[src/rtl/spi_pkg.sv]
// ============================================================================
// Module   : spi_pkg
// Brief    : Shared constants and read-FSM state type for the SPI command buffer.
// Revision : 1.0
// ============================================================================
`default_nettype none

package spi_pkg;

    localparam int CMD_BYTE_W = 8;

`ifdef SPI_CMD_BUFFER_CKSUM_EN
    typedef enum logic [1:0] {
        RD_IDLE    = 2'd0,
        RD_LOAD    = 2'd1,
        RD_PRESENT = 2'd2,
        RD_CKSUM   = 2'd3
    } rd_state_t;
`else
    typedef enum logic [1:0] {
        RD_IDLE    = 2'd0,
        RD_LOAD    = 2'd1,
        RD_PRESENT = 2'd2
    } rd_state_t;
`endif

endpackage

`default_nettype wire

[src/rtl/spi_cmd_ram.sv]
// ============================================================================
// Module   : spi_cmd_ram
// Brief    : DEPTH x W storage, one write port, one registered read port
//            with synchronous clear of the read register.
// Revision : 1.0
// ============================================================================
`default_nettype none

module spi_cmd_ram #(
    parameter int DEPTH = 16,
    parameter int AW    = 4,
    parameter int W     = 9
) (
    input  logic          clk,
    input  logic          rst,
    input  logic          i_we,
    input  logic [AW-1:0] i_waddr,
    input  logic [W-1:0]  i_wdata,
    input  logic          i_re,
    input  logic [AW-1:0] i_raddr,
    output logic [W-1:0]  o_rdata
);

    logic [W-1:0] r_mem [DEPTH];
    logic [W-1:0] r_rdata;

    // Array contents are deliberately not reset; only the read register is.
    always_ff @(posedge clk) begin
        if (i_we) begin
            r_mem[i_waddr] <= i_wdata;
        end
    end

    always_ff @(posedge clk) begin
        if (rst) begin
            r_rdata <= '0;
        end else if (i_re) begin
            r_rdata <= r_mem[i_raddr];
        end
    end

    assign o_rdata = r_rdata;

endmodule

`default_nettype wire

[src/rtl/spi_cmd_buffer.sv]
// ============================================================================
// Module   : spi_cmd_buffer
// Brief    : Packet-oriented command byte buffer feeding an SPI consumer.
//            Optional XOR checksum byte: define SPI_CMD_BUFFER_CKSUM_EN.
// Revision : 1.0
// ============================================================================
`default_nettype none

module spi_cmd_buffer
    import spi_pkg::*;
#(
    parameter int DEPTH = 16,
    parameter int AW    = 4
) (
    input  logic                  clk,
    input  logic                  rst,
    input  logic                  wr_en,
    input  logic [CMD_BYTE_W-1:0] wr_data,
    input  logic                  wr_last,
    input  logic                  mem_enable,
    input  logic                  next_cmd,
    output logic [CMD_BYTE_W-1:0] data_out,
    output logic                  last_byte,
    output logic                  pkt_avail,
    output logic                  overflow
);

    localparam logic [AW:0] C_ONE   = (AW+1)'(1);
    localparam logic [AW:0] C_DEPTH = (AW+1)'(DEPTH);

    // Pointers carry one extra bit so a full buffer differs from an empty one.
    logic [AW:0]           r_wr_ptr;
    logic [AW:0]           r_commit_ptr;
    logic [AW:0]           r_rd_ptr;
    logic [AW:0]           r_base;
    logic [AW:0]           r_pkt_cnt;
    logic                  r_drop;
    logic                  r_overflow;
    logic                  r_pkt_avail;
    rd_state_t             r_state;
    logic [CMD_BYTE_W:0]   w_ram_q;
    logic [AW:0]           w_fill;
    logic                  w_full;
    logic                  w_wr_accept;
    logic                  w_commit;
    logic                  w_rd_done;
    logic [AW:0]           w_cnt_next;
`ifdef SPI_CMD_BUFFER_CKSUM_EN
    logic [CMD_BYTE_W-1:0] r_cksum;
`endif

    assign w_fill      = r_wr_ptr - r_base;
    assign w_full      = (w_fill == C_DEPTH);
    assign w_wr_accept = wr_en && !r_drop && !w_full;
    assign w_commit    = w_wr_accept && wr_last;

    spi_cmd_ram #(
        .DEPTH (DEPTH),
        .AW    (AW),
        .W     (CMD_BYTE_W + 1)
    ) u_ram (
        .clk     (clk),
        .rst     (rst),
        .i_we    (w_wr_accept),
        .i_waddr (r_wr_ptr[AW-1:0]),
        .i_wdata ({wr_last, wr_data}),
        .i_re    (r_state == RD_LOAD),
        .i_raddr (r_rd_ptr[AW-1:0]),
        .o_rdata (w_ram_q)
    );

    // A byte arriving at a full buffer kills the whole packet in progress.
    always_ff @(posedge clk) begin
        if (rst) begin
            r_wr_ptr     <= '0;
            r_commit_ptr <= '0;
            r_drop       <= 1'b0;
            r_overflow   <= 1'b0;
        end else if (wr_en) begin
            if (r_drop) begin
                if (wr_last) begin
                    r_drop <= 1'b0;
                end
            end else if (w_full) begin
                r_wr_ptr   <= r_commit_ptr;
                r_overflow <= 1'b1;
                r_drop     <= !wr_last;
            end else begin
                r_wr_ptr <= r_wr_ptr + C_ONE;
                if (wr_last) begin
                    r_commit_ptr <= r_wr_ptr + C_ONE;
                end
            end
        end
    end

    always_comb begin
        w_rd_done = 1'b0;
        if (mem_enable && next_cmd) begin
`ifdef SPI_CMD_BUFFER_CKSUM_EN
            w_rd_done = (r_state == RD_CKSUM);
`else
            w_rd_done = (r_state == RD_PRESENT) && w_ram_q[CMD_BYTE_W];
`endif
        end
    end

    always_comb begin
        w_cnt_next = r_pkt_cnt;
        if (w_commit && !w_rd_done) begin
            w_cnt_next = r_pkt_cnt + C_ONE;
        end else if (w_rd_done && !w_commit) begin
            w_cnt_next = r_pkt_cnt - C_ONE;
        end
    end

    always_ff @(posedge clk) begin
        if (rst) begin
            r_pkt_cnt   <= '0;
            r_pkt_avail <= 1'b0;
        end else begin
            r_pkt_cnt   <= w_cnt_next;
            r_pkt_avail <= (w_cnt_next != '0);
        end
    end

    // r_base marks the first byte of the packet being read; a session that
    // ends mid-packet rewinds to it so the packet is replayed in full.
    always_ff @(posedge clk) begin
        if (rst) begin
            r_state  <= RD_IDLE;
            r_rd_ptr <= '0;
            r_base   <= '0;
`ifdef SPI_CMD_BUFFER_CKSUM_EN
            r_cksum  <= '0;
`endif
        end else begin
            case (r_state)
                RD_IDLE: begin
                    if (mem_enable && r_pkt_avail) begin
                        r_state <= RD_LOAD;
`ifdef SPI_CMD_BUFFER_CKSUM_EN
                        r_cksum <= '0;
`endif
                    end
                end
                RD_LOAD: begin
                    if (!mem_enable) begin
                        r_rd_ptr <= r_base;
                        r_state  <= RD_IDLE;
                    end else begin
                        r_state <= RD_PRESENT;
                    end
                end
                RD_PRESENT: begin
                    if (!mem_enable) begin
                        r_rd_ptr <= r_base;
                        r_state  <= RD_IDLE;
                    end else if (next_cmd) begin
                        r_rd_ptr <= r_rd_ptr + C_ONE;
`ifdef SPI_CMD_BUFFER_CKSUM_EN
                        r_cksum  <= r_cksum ^ w_ram_q[CMD_BYTE_W-1:0];
                        r_state  <= w_ram_q[CMD_BYTE_W] ? RD_CKSUM : RD_LOAD;
`else
                        if (w_ram_q[CMD_BYTE_W]) begin
                            r_base  <= r_rd_ptr + C_ONE;
                            r_state <= RD_IDLE;
                        end else begin
                            r_state <= RD_LOAD;
                        end
`endif
                    end
                end
`ifdef SPI_CMD_BUFFER_CKSUM_EN
                RD_CKSUM: begin
                    if (!mem_enable) begin
                        r_rd_ptr <= r_base;
                        r_state  <= RD_IDLE;
                    end else if (next_cmd) begin
                        r_base  <= r_rd_ptr;
                        r_state <= RD_IDLE;
                    end
                end
`endif
                default: r_state <= RD_IDLE;
            endcase
        end
    end

`ifdef SPI_CMD_BUFFER_CKSUM_EN
    assign data_out  = (r_state == RD_CKSUM) ? r_cksum : w_ram_q[CMD_BYTE_W-1:0];
    assign last_byte = (r_state == RD_CKSUM);
`else
    assign data_out  = w_ram_q[CMD_BYTE_W-1:0];
    assign last_byte = w_ram_q[CMD_BYTE_W];
`endif
    assign pkt_avail = r_pkt_avail;
    assign overflow  = r_overflow;

endmodule

`default_nettype wire

[config.mk]
export PLATFORM = ihp-sg13g2
export DESIGN_NAME = spi_cmd_buffer
export DESIGN_NICKNAME = d
export VERILOG_FILES = /design/src/rtl/spi_pkg.sv /design/src/rtl/spi_cmd_ram.sv /design/src/rtl/spi_cmd_buffer.sv
export SDC_FILE = /design/constraint.sdc
export NUM_CORES = 1
export LEC_CHECK = 0
export ABC_AREA = 1
export BUFFER_PORTS_ARGS = -buffer_cell sg13g2_buf_2
export CAP_MARGIN = 5
export CORE_MARGIN = 25
export CORE_UTILIZATION = 55
export CTS_CLUSTER_SIZE = 8
export DETAILED_ROUTE_END_ITERATION = 10
export HOLD_SLACK_MARGIN = 0.08
export PLACE_DENSITY = 0.81
export SKIP_LAST_GASP = 1
export SLEW_MARGIN = 20
export SYNTH_ARGS = -nofsm -noshare
export SYNTH_HDL_FRONTEND = slang
export SYNTH_HIERARCHICAL = 1
export SYNTH_SLANG_ARGS = --single-unit
[constraint.sdc]
create_clock -name clk -period 1.9 [get_ports clk]
set_input_delay 0.57 -clock clk [delete_from_list [all_inputs] [get_ports clk]]
set_output_delay 0.57 -clock clk [all_outputs]
set_load 0.02 [all_outputs]
After elaboration in Yosys (flattened, before gate mapping). Memory sizes are Yosys's and may differ from the RTL's. A register that Yosys moved wholly into a read port is not among the register bits. Cells that the tools add are included.

Flip-flop bits (word level): 30. Memory bits (writable): 144. Output and inout bits: 11. Word-level logic and storage cells: 64. Memories kept: 1.

$add $sub $neg: 5. Eq/ne operators: 6. Mux-type cells: 19. Bitwise logic cells: 2. Reduce and logical (&&, ||, !) cells: 22.

Memories: u_ram.r_mem (words 16, bits a word 9, rd ports 1, clocked after memory_dff 1, wr ports 1, RTL line spi_cmd_ram.sv:24) `logic [W-1:0] r_mem [DEPTH];`.

Operators by type and width (number): 5-bit two-way mux (6); 5-bit by 1-bit adder with 5-bit output (second input constant) (3); 5-bit case mux with 2 select lines (1); 1-bit logical AND (8); 2-bit two-way mux (4); 4-bit AND reduction (2); 1-bit two-way mux (7); 2-bit case mux with 3 select lines (1); 3-bit AND reduction (2); 5-bit == test (second input constant) (1); 1-bit logical NOT (5); 5-bit nonzero test (1); 5-bit by 1-bit subtractor with 5-bit output (second input constant) (1); 5-bit subtractor (1); 2-bit != test (second input constant) (2); 2-bit AND reduction (2); 3-bit != test (second input constant) (1); 2-bit by 1-bit == test with 1-bit output (second input constant) (1); 2-bit == test (second input constant) (1); 2-bit logical NOT (1); 1-bit inverter (2); 2-bit nonzero test (1).

Depth between registers and ports, before layout. Gate-level depths: netlist (run 1).

Depth after elaboration: 10. Mapped depth: 15.

Modules after synthesis. The synthesis (run 1) kept the hierarchy.

By module, submodules not included: spi_cmd_ram (times used 1, cells an instance 911, area each 14306.5 um^2, sequential area each 7495.3 um^2); spi_cmd_buffer (times used 1, cells an instance 196, area each 2979.1 um^2, sequential area each 1469.7 um^2).

Worst setup path before layout (run 1). OpenSTA, ideal clock, no wires.

Kind: input -> register. Start: in mem_enable. End: reg r_pkt_avail, in the netlist pkt_avail. Library setup time: 120 ps. Arrival: 1470 ps. Required time: 1780 ps. Slack: 311 ps. Stages: 12. Path buffers: 1. Cells stage by stage: inv_1 > nor2_2 > nand3_1 > buf_4 > inv_8 > nand4_1 > nand2_2 > nand2_2 > xnor2_1 > nand2_1 > nand2_1 > nand2_1.

Longest elaborated chain between the ends: 6. Elaborated cells on any way between the ends: 8.

RTL lines: from (decl) (RTL line spi_cmd_buffer.sv:20) `input logic mem_enable,`; 1-bit logical AND (*) (RTL line spi_cmd_buffer.sv:99) `if (mem_enable && next_cmd) begin`; 1-bit two-way mux (*) (RTL line spi_cmd_buffer.sv:99); 1-bit logical AND or 1-bit logical NOT (tied branches) (RTL line spi_cmd_buffer.sv:112, spi_cmd_buffer.sv:110); 5-bit two-way mux or 1-bit logical AND (tied branches) (RTL line spi_cmd_buffer.sv:112, spi_cmd_buffer.sv:110); 5-bit two-way mux (*) (RTL line spi_cmd_buffer.sv:110) `if (w_commit && !w_rd_done) begin`; 5-bit nonzero test (*) (RTL line spi_cmd_buffer.sv:123) `r_pkt_avail <= (w_cnt_next != '0);`; to (signal assigned) (RTL line spi_cmd_buffer.sv:123); to (decl) (RTL line spi_cmd_buffer.sv:39) `logic r_pkt_avail;`.

Mark *: on every way between the ends. The rest lies on a longest branch, timed or not. A chain may end at the register's enable or synchronous reset.

Worst setup path after layout (run 1).
Start: reg r_wr_ptr[0]. End: mem u_ram.r_mem[5][3].

Longest elaborated chain between the ends: 6.

RTL lines: from (decl) (RTL line spi_cmd_buffer.sv:32) `logic [AW:0] r_wr_ptr;`; from (signal assigned) (RTL line spi_cmd_buffer.sv:85) `r_wr_ptr <= r_commit_ptr;`; from (signal assigned) (RTL line spi_cmd_buffer.sv:89) `r_wr_ptr <= r_wr_ptr + C_ONE;`; 5-bit subtractor (RTL line spi_cmd_buffer.sv:52) `assign w_fill = r_wr_ptr - r_base;`; 5-bit == test (RTL line spi_cmd_buffer.sv:53) `assign w_full = (w_fill == C_DEPTH);`; 1-bit logical NOT (RTL line spi_cmd_buffer.sv:54) `assign w_wr_accept = wr_en && !r_drop && !w_full;`; 1-bit logical AND (RTL line spi_cmd_buffer.sv:54); via w_wr_accept (RTL line spi_cmd_buffer.sv:44) `logic w_wr_accept;`; 1-bit two-way mux (RTL line spi_cmd_ram.sv:29) `if (i_we) begin`; 1-bit two-way mux (not written as such) (RTL line spi_cmd_ram.sv:30) `r_mem[i_waddr] <= i_wdata;`; to (decl) (RTL line spi_cmd_ram.sv:24).

The timed path passes the listed nets, and every way through them passes these cells.

==> results.ini, run 1 <==
[run_status]
status = complete, but fails checks
violations = fanout limit

[drt]
remaining_drc_errors = 0
first_pass_iters = 5
postRouteAntennaNets = 0
via_per_inst = 5.649
drt_iter0_drc = 458
wl_mm = 32.17
vias = 7965
wire_per_inst_microns = 22.81

[timing]
tightest_slew_ps = 286.1
finClkSkew_ps = 6.022
finalHoldViolations = 0
finalCriticalPeriod_ps = 1737
slew_viol_final = 0
final.setup.tns_ps = 0
min_period_over_period_pct = 91.44
setup_viol = 0
timing.hold.ws_ps = 284.2
drv_fanout = 1
relSlewSlack_pct = 88.59
max_freq_mhz = 575.6
setup_ws_ps = 162.6

[yosys]
syn_inst = 1107
seq_area_frac_synth_pct = 51.86
synth_top_area_share_pct = 51.86
netlist_top_cells_area = dfrbpq_1 (52%), nand2_1 (13%), o21ai_1 (7.8%)
synth_area_sq_mm = 0.01729
ys_types = 31
synth.avg_cell_area_sq_um = 15.61
yosysWarningCount = 4
ys_seq_elements = 183
synth-main-ff-cell = dfrbpq_1
synth.largest_area_cell = dfrbpq_1

[cts]
clkSlewWorstSetupHoldPaths_ps = 30
cts_sinks = 183
cts_buffers = 49
postCtsSetupBuffers = 0
htreeDepth = 5
clkLatencyLatePin_ps = 370
cts_tree = built
cts_buffer_depth = 3
cts-root-buf = buf_8

[job]
maxCapViolations = 0

[placed_design]
place.gp.congestion = 0.4891
numPortBuffers = 24
hpwl_mm = 24.22
place_worst_setup_slack_ps = 80.00
placed_area_sq_mm = 0.01848

[worst_setup_path]
crit_start = r_wr_ptr[0]$_SDFFE_PP0P_
critPathMaxFanout = 7
critPathCaptureType = register
crit_type = reg -> reg
worstReg2RegStart = r_wr_ptr[0]$_SDFFE_PP0P_
rr_endpoint = u_ram/r_mem[5][3]$_DFFE_PP_
worst_setup_path_start_kind = register
r2r_slack_ps = 160
crit_end = u_ram/r_mem[5][3]$_DFFE_PP_
worstPathArrival_ps = 1980
required_ps = 2140
r2r_cells = 9

[die]
boundaryPins = 25
fp.dieW_microns = 227.3
initial_utilization_pct = 56.28
dieHeight_microns = 227.3
coreArea_sq_mm = 0.03071
dieArea_sq_mm = 0.05166
fp-row-count = 46
nWellTaps = 0

[power]
p_total_uw = 10310
p_per_area_mw_per_mm2 = 514.6
vdd_drop_max_uv = 10710
cellLeakagePower_uw = 0.7751

[final_layout]
drive_gt1_share_pct = 10.57
final_area_sq_mm = 0.02004
syn2layout_area_growth_pct = 15.92
antenna_cells = 0
nets = 1417

[min_path]
holdCritPathClass = reg -> reg
min-delay-start = r_commit_ptr[4]$_SDFFE_PP0P_

[grt]
grt_pass1_vias = 7868
grt_usage_pct = 8.429
grt_max_degree = 17
antenna_found_initial = 0
grt_pass1_wl_mm = 51.40
overflow = 0

## worst min-delay path by stage
stage                                   end  depth (start not counted)
6_report       r_commit_ptr[4]$_SDFFE_PP0P_                          2
5_1_grt         u_ram/r_mem[6][2]$_DFFE_PP_                          2
4_1_cts        r_commit_ptr[4]$_SDFFE_PP0P_                          2
3_5_place_dp    u_ram/r_mem[6][1]$_DFFE_PP_                          2
3_3_place_gp    u_ram/r_mem[6][3]$_DFFE_PP_                          2
2_1_floorplan   u_ram/r_mem[1][7]$_DFFE_PP_                          2
## layout by cell type (no fill, tap or decap), types with 3 or more instances in the layout
cell type	instances
a21oi_1	65
a221oi_1	3
a22oi_1	5
buf_1	103
buf_16	16
buf_2	34
buf_8	34
dfrbpq_1	183
inv_1	69
nand2_1	305
nand2_2	37
nand2b_1	26
nand3_1	87
nand4_1	4
nor2_1	54
nor2_2	8
nor2b_1	5
nor2b_2	9
nor3_1	3
o21ai_1	148
tiehi	183
xnor2_1	8
xor2_1	7
## per-stage QoR
step | cells | util [%]
after floorplan | 1288 | -
after global placement | 1352 | 60.17
after detailed placement | 1352 | 60.17
after CTS | 1410 | 65.23
after global routing | 1410 | 65.24
final | 1410 | 65.24
## power by group
part           internal (uW)  switching (uW)  total (uW)
logic                    334             543         877
clock network           2510            1220        3730
registers               5580             120        5700
total                   8430            1880       10300
## logic make-up after synthesis
family                 Yosys count  synth area share [%]
XOR/XNOR                        15                 1.260
AND/OR/NAND/NOR                543                 25.56
AO/OA/AOI/OAI                  223                 11.91
buffers and inverters          141                 9.321
flip-flops                     183                 51.86
other                            2               0.08397
## sequential cells by signal, indices dropped and copies added, names as in the netlist
name           count
u_ram/r_mem      144
u_ram/o_rdata      9
r_rd_ptr           5
r_base             5
overflow           1
r_drop             1
r_commit_ptr       5
r_pkt_cnt          5
r_state            2
pkt_avail          1
r_wr_ptr           5
## worst max-delay path: stages (launching register included)
cell      delay, ps
dfrbpq_1        290
xor2_1          150
nor2_1           60
nor2b_1         110
nor2_1          200
nand3_1         260
nor2b_1         230
buf_2           180
nor2_1           50
a21oi_1          80
## metal layers
metal   routed length, microns  global-route usage [%]  up-vias
Metal4                    1791                  0.3144        2
Metal1                       -                       -     4142
Metal5                       4                       0        -
Metal3                   13480                   12.78      259
Metal2                   16890                   21.60     3562
## synthesized netlist by cell type, drive strengths merged (7+ instances only)
library cell	instances
nand3	87
a21oi	67
nor2b	14
nand2	342
xor2	7
nand2b	26
inv	66
nor2	62
xnor2	8
o21ai	148
dfrbpq	183
buf	75
## cell type report
cell class | instances | area, sq um
clock buffers | 49 | 1504
clock inverters | 9 | 48.99
fillers | 1531 | 10680
inverters | 66 | 399.2
multi-input cells | 781 | 6699
flip-flops and latches | 183 | 8965
tie cells | 183 | 1328
repair buffers | 139 | 1094
## timing repair
item | CTS | global route
hold buffers | 0 | 0
resized for setup | 0 | 1
endpoints found under the setup margin | 0 | 4
endpoints found under the hold margin | 0 | 0
Power figures use the tool's default switching activity.
==> run 2: changes to the inputs <==
- REMOVE_ABC_BUFFERS: unset -> 1
==> run 2 against run 1 <==
Via count fell by 2.3%. Critical endpoint is now u_ram/r_mem[2][4]$_DFFE_PP_. Non-clock buffer count fell by 1. The run still ends with fanout limit unresolved. Register-to-register slack barely moved. Final cell count barely moved. Critical path depth rose by 1. Sequential power barely moved. Global-route usage fell by 0.38 points. Die area did not move. Design area barely moved.
==> results.ini, run 2 (synthesis gave the netlist of run 1 again) <==
[cts]
clkSlewWorstSetupHoldPaths_ps = 30
postCtsSetupBuffers = 0
cts_buffers = 49
cts-root-buf = buf_8
clkLatencyLatePin_ps = 380
holdBufCountCts = 0
post_cts_resized = 0
cts_sinks = 183
htreeDepth = 5
cts_tree = built
cts_buffer_depth = 3

[placed_design]
place_worst_setup_slack_ps = 114.2
hpwl_mm = 23.09
placed_area_sq_mm = 0.01850
numPortBuffers = 24
dp_cells = 1351
place.gp.congestion = 0.4663

[drt]
wl_mm = 30.39
first_pass_iters = 4
drt_iter0_drc = 438
postRouteAntennaNets = 0
via_per_inst = 5.524
remaining_drc_errors = 0
vias = 7783
wire_per_inst_microns = 21.57

[final_layout]
largest-register = u_ram/r_mem
largest_reg_flops = 144
final_util_pct = 65.28
antenna_cells = 0
mostFrequentLayoutCells = nand2_1 (305), dfrbpq_1 (183), tiehi (183), o21ai_1 (148), buf_1 (104)
nets = 1416
final_area_sq_mm = 0.02005
fin_cells = 1409
syn2layout_area_growth_pct = 15.99
final_common_cell = nand2_1
fill_cells = 1549
drive_gt1_share_pct = 10.36

[worst_setup_path]
worstPathArrival_ps = 1980
path_buf_inv = 2
worst-path-stages = 10
crit_chain = xor2_1, nor2_1, nor2b_1, nor2_1, inv_1, nor3_2, nand2_1, buf_1, nand2_1, o21ai_1
worstReg2RegStart = r_wr_ptr[1]$_SDFFE_PP0P_
cp_slowest_cell = dfrbpq_1
crit_type = reg -> reg
critPathMaxFanout = 8
crit_start = r_wr_ptr[1]$_SDFFE_PP0P_
rr_endpoint = u_ram/r_mem[2][4]$_DFFE_PP_
critPathCaptureType = register
r2r_slack_ps = 170
worst_setup_path_start_kind = register
required_ps = 2150
r2r_cells = 10
max_stage_delay_ps = 300
crit_family = simple AND/OR/NAND/NOR gates

[power]
vdd_drop_max_uv = 16380
p_per_area_mw_per_mm2 = 513.1
cellLeakagePower_uw = 0.7719

[timing]
setup_ws_ps = 166.1
min_period_over_period_pct = 91.26
setup_viol = 0
tightest_slew_ps = 280.1
max_freq_mhz = 576.7
drv_fanout = 1
slew_viol_final = 0
final.setup.tns_ps = 0
relSlewSlack_pct = 88.83
rsz0062_at_grt = no
finalCriticalPeriod_ps = 1734
finalHoldViolations = 0
finClkSkew_ps = 5.824

[die]
nWellTaps = 0
dieHeight_microns = 227.3
dieArea_sq_mm = 0.05166
initial_utilization_pct = 56.28
boundaryPins = 25
fp-row-count = 46
fp.dieW_microns = 227.3
coreArea_sq_mm = 0.03071

[job]
maxCapViolations = 0

[grt]
grt_usage_pct = 8.052
grt_pass1_wl_mm = 49.28
grt_pass1_vias = 7898
antenna_found_initial = 0
overflow = 0
grt_max_degree = 17

[min_path]
hold_path_depth = 2
min-delay-start = u_ram/r_mem[15][3]$_DFFE_PP_
holdCritPathClass = reg -> reg
hold_path_end = u_ram/r_mem[15][3]$_DFFE_PP_

[run_status]
violations = fanout limit
status = complete, but fails checks

run 2: worst max-delay path by stage:
stage                                          endpoint  slack [ps]
after floorplan           u_ram/o_rdata[2]$_SDFFE_PP0P_          40
after global placement             pkt_avail$_SDFF_PP0_         170
after detailed placement    u_ram/r_mem[2][4]$_DFFE_PP_         110
after CTS                   u_ram/r_mem[2][4]$_DFFE_PP_         210
after global routing        u_ram/r_mem[0][6]$_DFFE_PP_          30
final                       u_ram/r_mem[2][4]$_DFFE_PP_         170
run 2: layout make-up:
cell class / instances / area (sq um) / share of cell area [%]
Multi-Input combinational cell: 781 / 6695 / 33.39
Tie cell: 183 / 1328 / 6.624
Sequential cell: 183 / 8965 / 44.71
Clock buffer: 49 / 1504 / 7.502
Clock inverter: 9 / 48.99 / 0.2443
Timing Repair Buffer: 138 / 1109 / 5.529
Inverter: 66 / 399.2 / 1.991
run 2: layer usage:
layer / vias up / routed length, microns / GRT usage, % / part of all wire (%)
Metal3: 168 / 13170 / 12.73 / 43
Metal4: 0 / 986 / 0.1869 / 3.2
Metal5: - / 0 / 0 / 0
Metal2: 3467 / 16230 / 20.08 / 53
Metal1: 4148 / - / - / -
run 2: where the power goes:
group | total [uW] | switching (uW) | internal, uW
combinational | 864 | 532 | 332
sequential | 5700 | 119 | 5580
clock | 3720 | 1210 | 2510
run 2: tightest hold or removal path, stage by stage, from the launching register on:
cell	delay (ps)
dfrbpq_1	170
nand2_1	40
o21ai_1	40
run 2: metrics by stage:
stage | hold slack, ps | power (uW)
after floorplan | 265.7 | 6296
after global routing | 299.5 | 10620
after global placement | 275.2 | 6552
final | 286.0 | 10290
after CTS | 289.2 | 10310
after detailed placement | 278.3 | 6589
==> run 3: changes to the inputs <==
- CTS_CLUSTER_SIZE: 8 -> 4
- PLACE_DENSITY: 0.81 -> unset
- PLACE_DENSITY_LB_ADDON: unset -> 0.05
==> run 3 against run 2 <==
The flow still finishes with violations (fanout limit). Die area unchanged. Power about the same. Sequential power about the same. Worst hold slack better by 0.52 ps. Sequential share of layout area down 0.16 points. First-iteration DRC count down 15%. Design area up 0.36%. Via count down 1.3%. Critical endpoint is now u_ram/r_mem[5][1]$_DFFE_PP_. Largest power group unchanged.
==> results.ini, run 3 (synthesis gave the netlist of run 1 again) <==
[run_status]
status = complete, but fails checks
violations = fanout limit

[worst_setup_path]
worst_setup_path_start_kind = register
path_buf_inv = 1
crit_family = simple AND/OR/NAND/NOR gates
crit_top_cell = nor2_1
crit_type = reg -> reg
cp_slowest_cell = nor2b_1
max_stage_delay_ps = 330
required_ps = 2140
worstPathArrival_ps = 1970
critPathCaptureType = register
crit_chain = xor2_1, nor2_1, nor2b_1, nor2_1, nand3_1, nor2b_1, buf_8, nor2_1, a21oi_1
r2r_slack_ps = 170
critPathMaxFanout = 8

[cts]
clkSlewWorstSetupHoldPaths_ps = 30
clkLatencyLatePin_ps = 370
cts_sinks = 183
cts_buffer_depth = 3
post_cts_resized = 0
cts_buffers = 49
postCtsSetupBuffers = 0
holdBufCountCts = 0
cts-root-buf = buf_8
htreeDepth = 5
cts_tree = built

[timing]
setup_viol = 0
slew_viol_final = 0
min_period_over_period_pct = 91.19
drv_fanout = 1
final.setup.tns_ps = 0
finalCriticalPeriod_ps = 1733
relSlewSlack_pct = 87.73
finalHoldViolations = 0
max_freq_mhz = 577.1
finClkSkew_ps = 7.909
tightest_slew_ps = 307.8
setup_ws_ps = 167.3
rsz0062_at_grt = yes
timing.hold.ws_ps = 286.5

[final_layout]
largest_reg_flops = 144
nets = 1414
final_util_pct = 65.51
final_common_cell = nand2_1
antenna_cells = 0
largest-register = u_ram/r_mem
drive_gt1_share_pct = 11.30
syn2layout_area_growth_pct = 16.41
mostFrequentLayoutCells = nand2_1 (305), dfrbpq_1 (183), tiehi (183), o21ai_1 (148), buf_1 (89)

[drt]
remaining_drc_errors = 0
first_pass_iters = 4
vias = 7680
via_per_inst = 5.458
drt_iter0_drc = 374
postRouteAntennaNets = 0
wl_mm = 31.96
wire_per_inst_microns = 22.72

[die]
nWellTaps = 0
dieArea_sq_mm = 0.05166
boundaryPins = 25
coreArea_sq_mm = 0.03071
initial_utilization_pct = 56.28
fp.dieW_microns = 227.3
dieHeight_microns = 227.3
fp-row-count = 46

[placed_design]
place.gp.congestion = 0.4869
place_worst_setup_slack_ps = -16.77
numPortBuffers = 24
hpwl_mm = 24.25

[grt]
grt_max_degree = 17
overflow = 0
antenna_found_initial = 0
grt_usage_pct = 8.371
grt_pass1_vias = 7756
grt_pass1_wl_mm = 50.05

[min_path]
holdCritPathClass = reg -> reg

[power]
vdd_drop_max_uv = 7953
p_per_area_mw_per_mm2 = 511.6
cellLeakagePower_uw = 0.7596
p_total_uw = 10290

[job]
maxCapViolations = 0

-- run 3: final cells by class --
cell class	instances	area, sq um
Tie cell	183	1328
Multi-Input combinational cell	781	6695
Clock buffer	49	1504
Clock inverter	9	48.99
Fill cell	1595	10590
Inverter	66	399.2
Sequential cell	183	8965
Timing Repair Buffer	136	1181
-- run 3: metrics by stage --
step           instances  area [sq um]
2_1_floorplan       1213         17390
3_3_place_gp        1349         18570
3_5_place_dp        1349         18570
4_1_cts             1407         20120
5_1_grt             1407         20120
6_report            1407         20120
-- run 3: metal layers --
metal	wire (microns)	vias to the layer above	global-route usage (%)
Metal1	-	4132	-
Metal2	16550	3409	20.17
Metal3	14600	139	13.94
Metal4	817	0	0
Metal5	0	-	0
-- run 3: worst reg2reg max path: cells and delay by family (launching register included) --
kind | cells | stage delay [ps]
flops | 1 | 250
xor+xnor | 1 | 140
buf+inv | 1 | 160
compound gates | 1 | 70
simple gates | 6 | 990
-- run 3: power breakdown --
group,switching (uW),internal [uW],total [uW]
Sequential,111,5580,5690
Combinational,534,333,866
Clock,1220,2510,3740
Total,1870,8420,10300
-- run 3: final timing paths --
| kind | from | to | cells past startpoint |
|---|---|---|---|
| worst min register to register | r_commit_ptr[3]$_SDFFE_PP0P_ | r_commit_ptr[3]$_SDFFE_PP0P_ | 2 |
| worst max register to register | r_wr_ptr[0]$_SDFFE_PP0P_ | u_ram/r_mem[5][1]$_DFFE_PP_ | 9 |
| worst max-delay path | r_wr_ptr[0]$_SDFFE_PP0P_ | u_ram/r_mem[5][1]$_DFFE_PP_ | 9 |
| worst min-delay path | r_commit_ptr[3]$_SDFFE_PP0P_ | r_commit_ptr[3]$_SDFFE_PP0P_ | 2 |
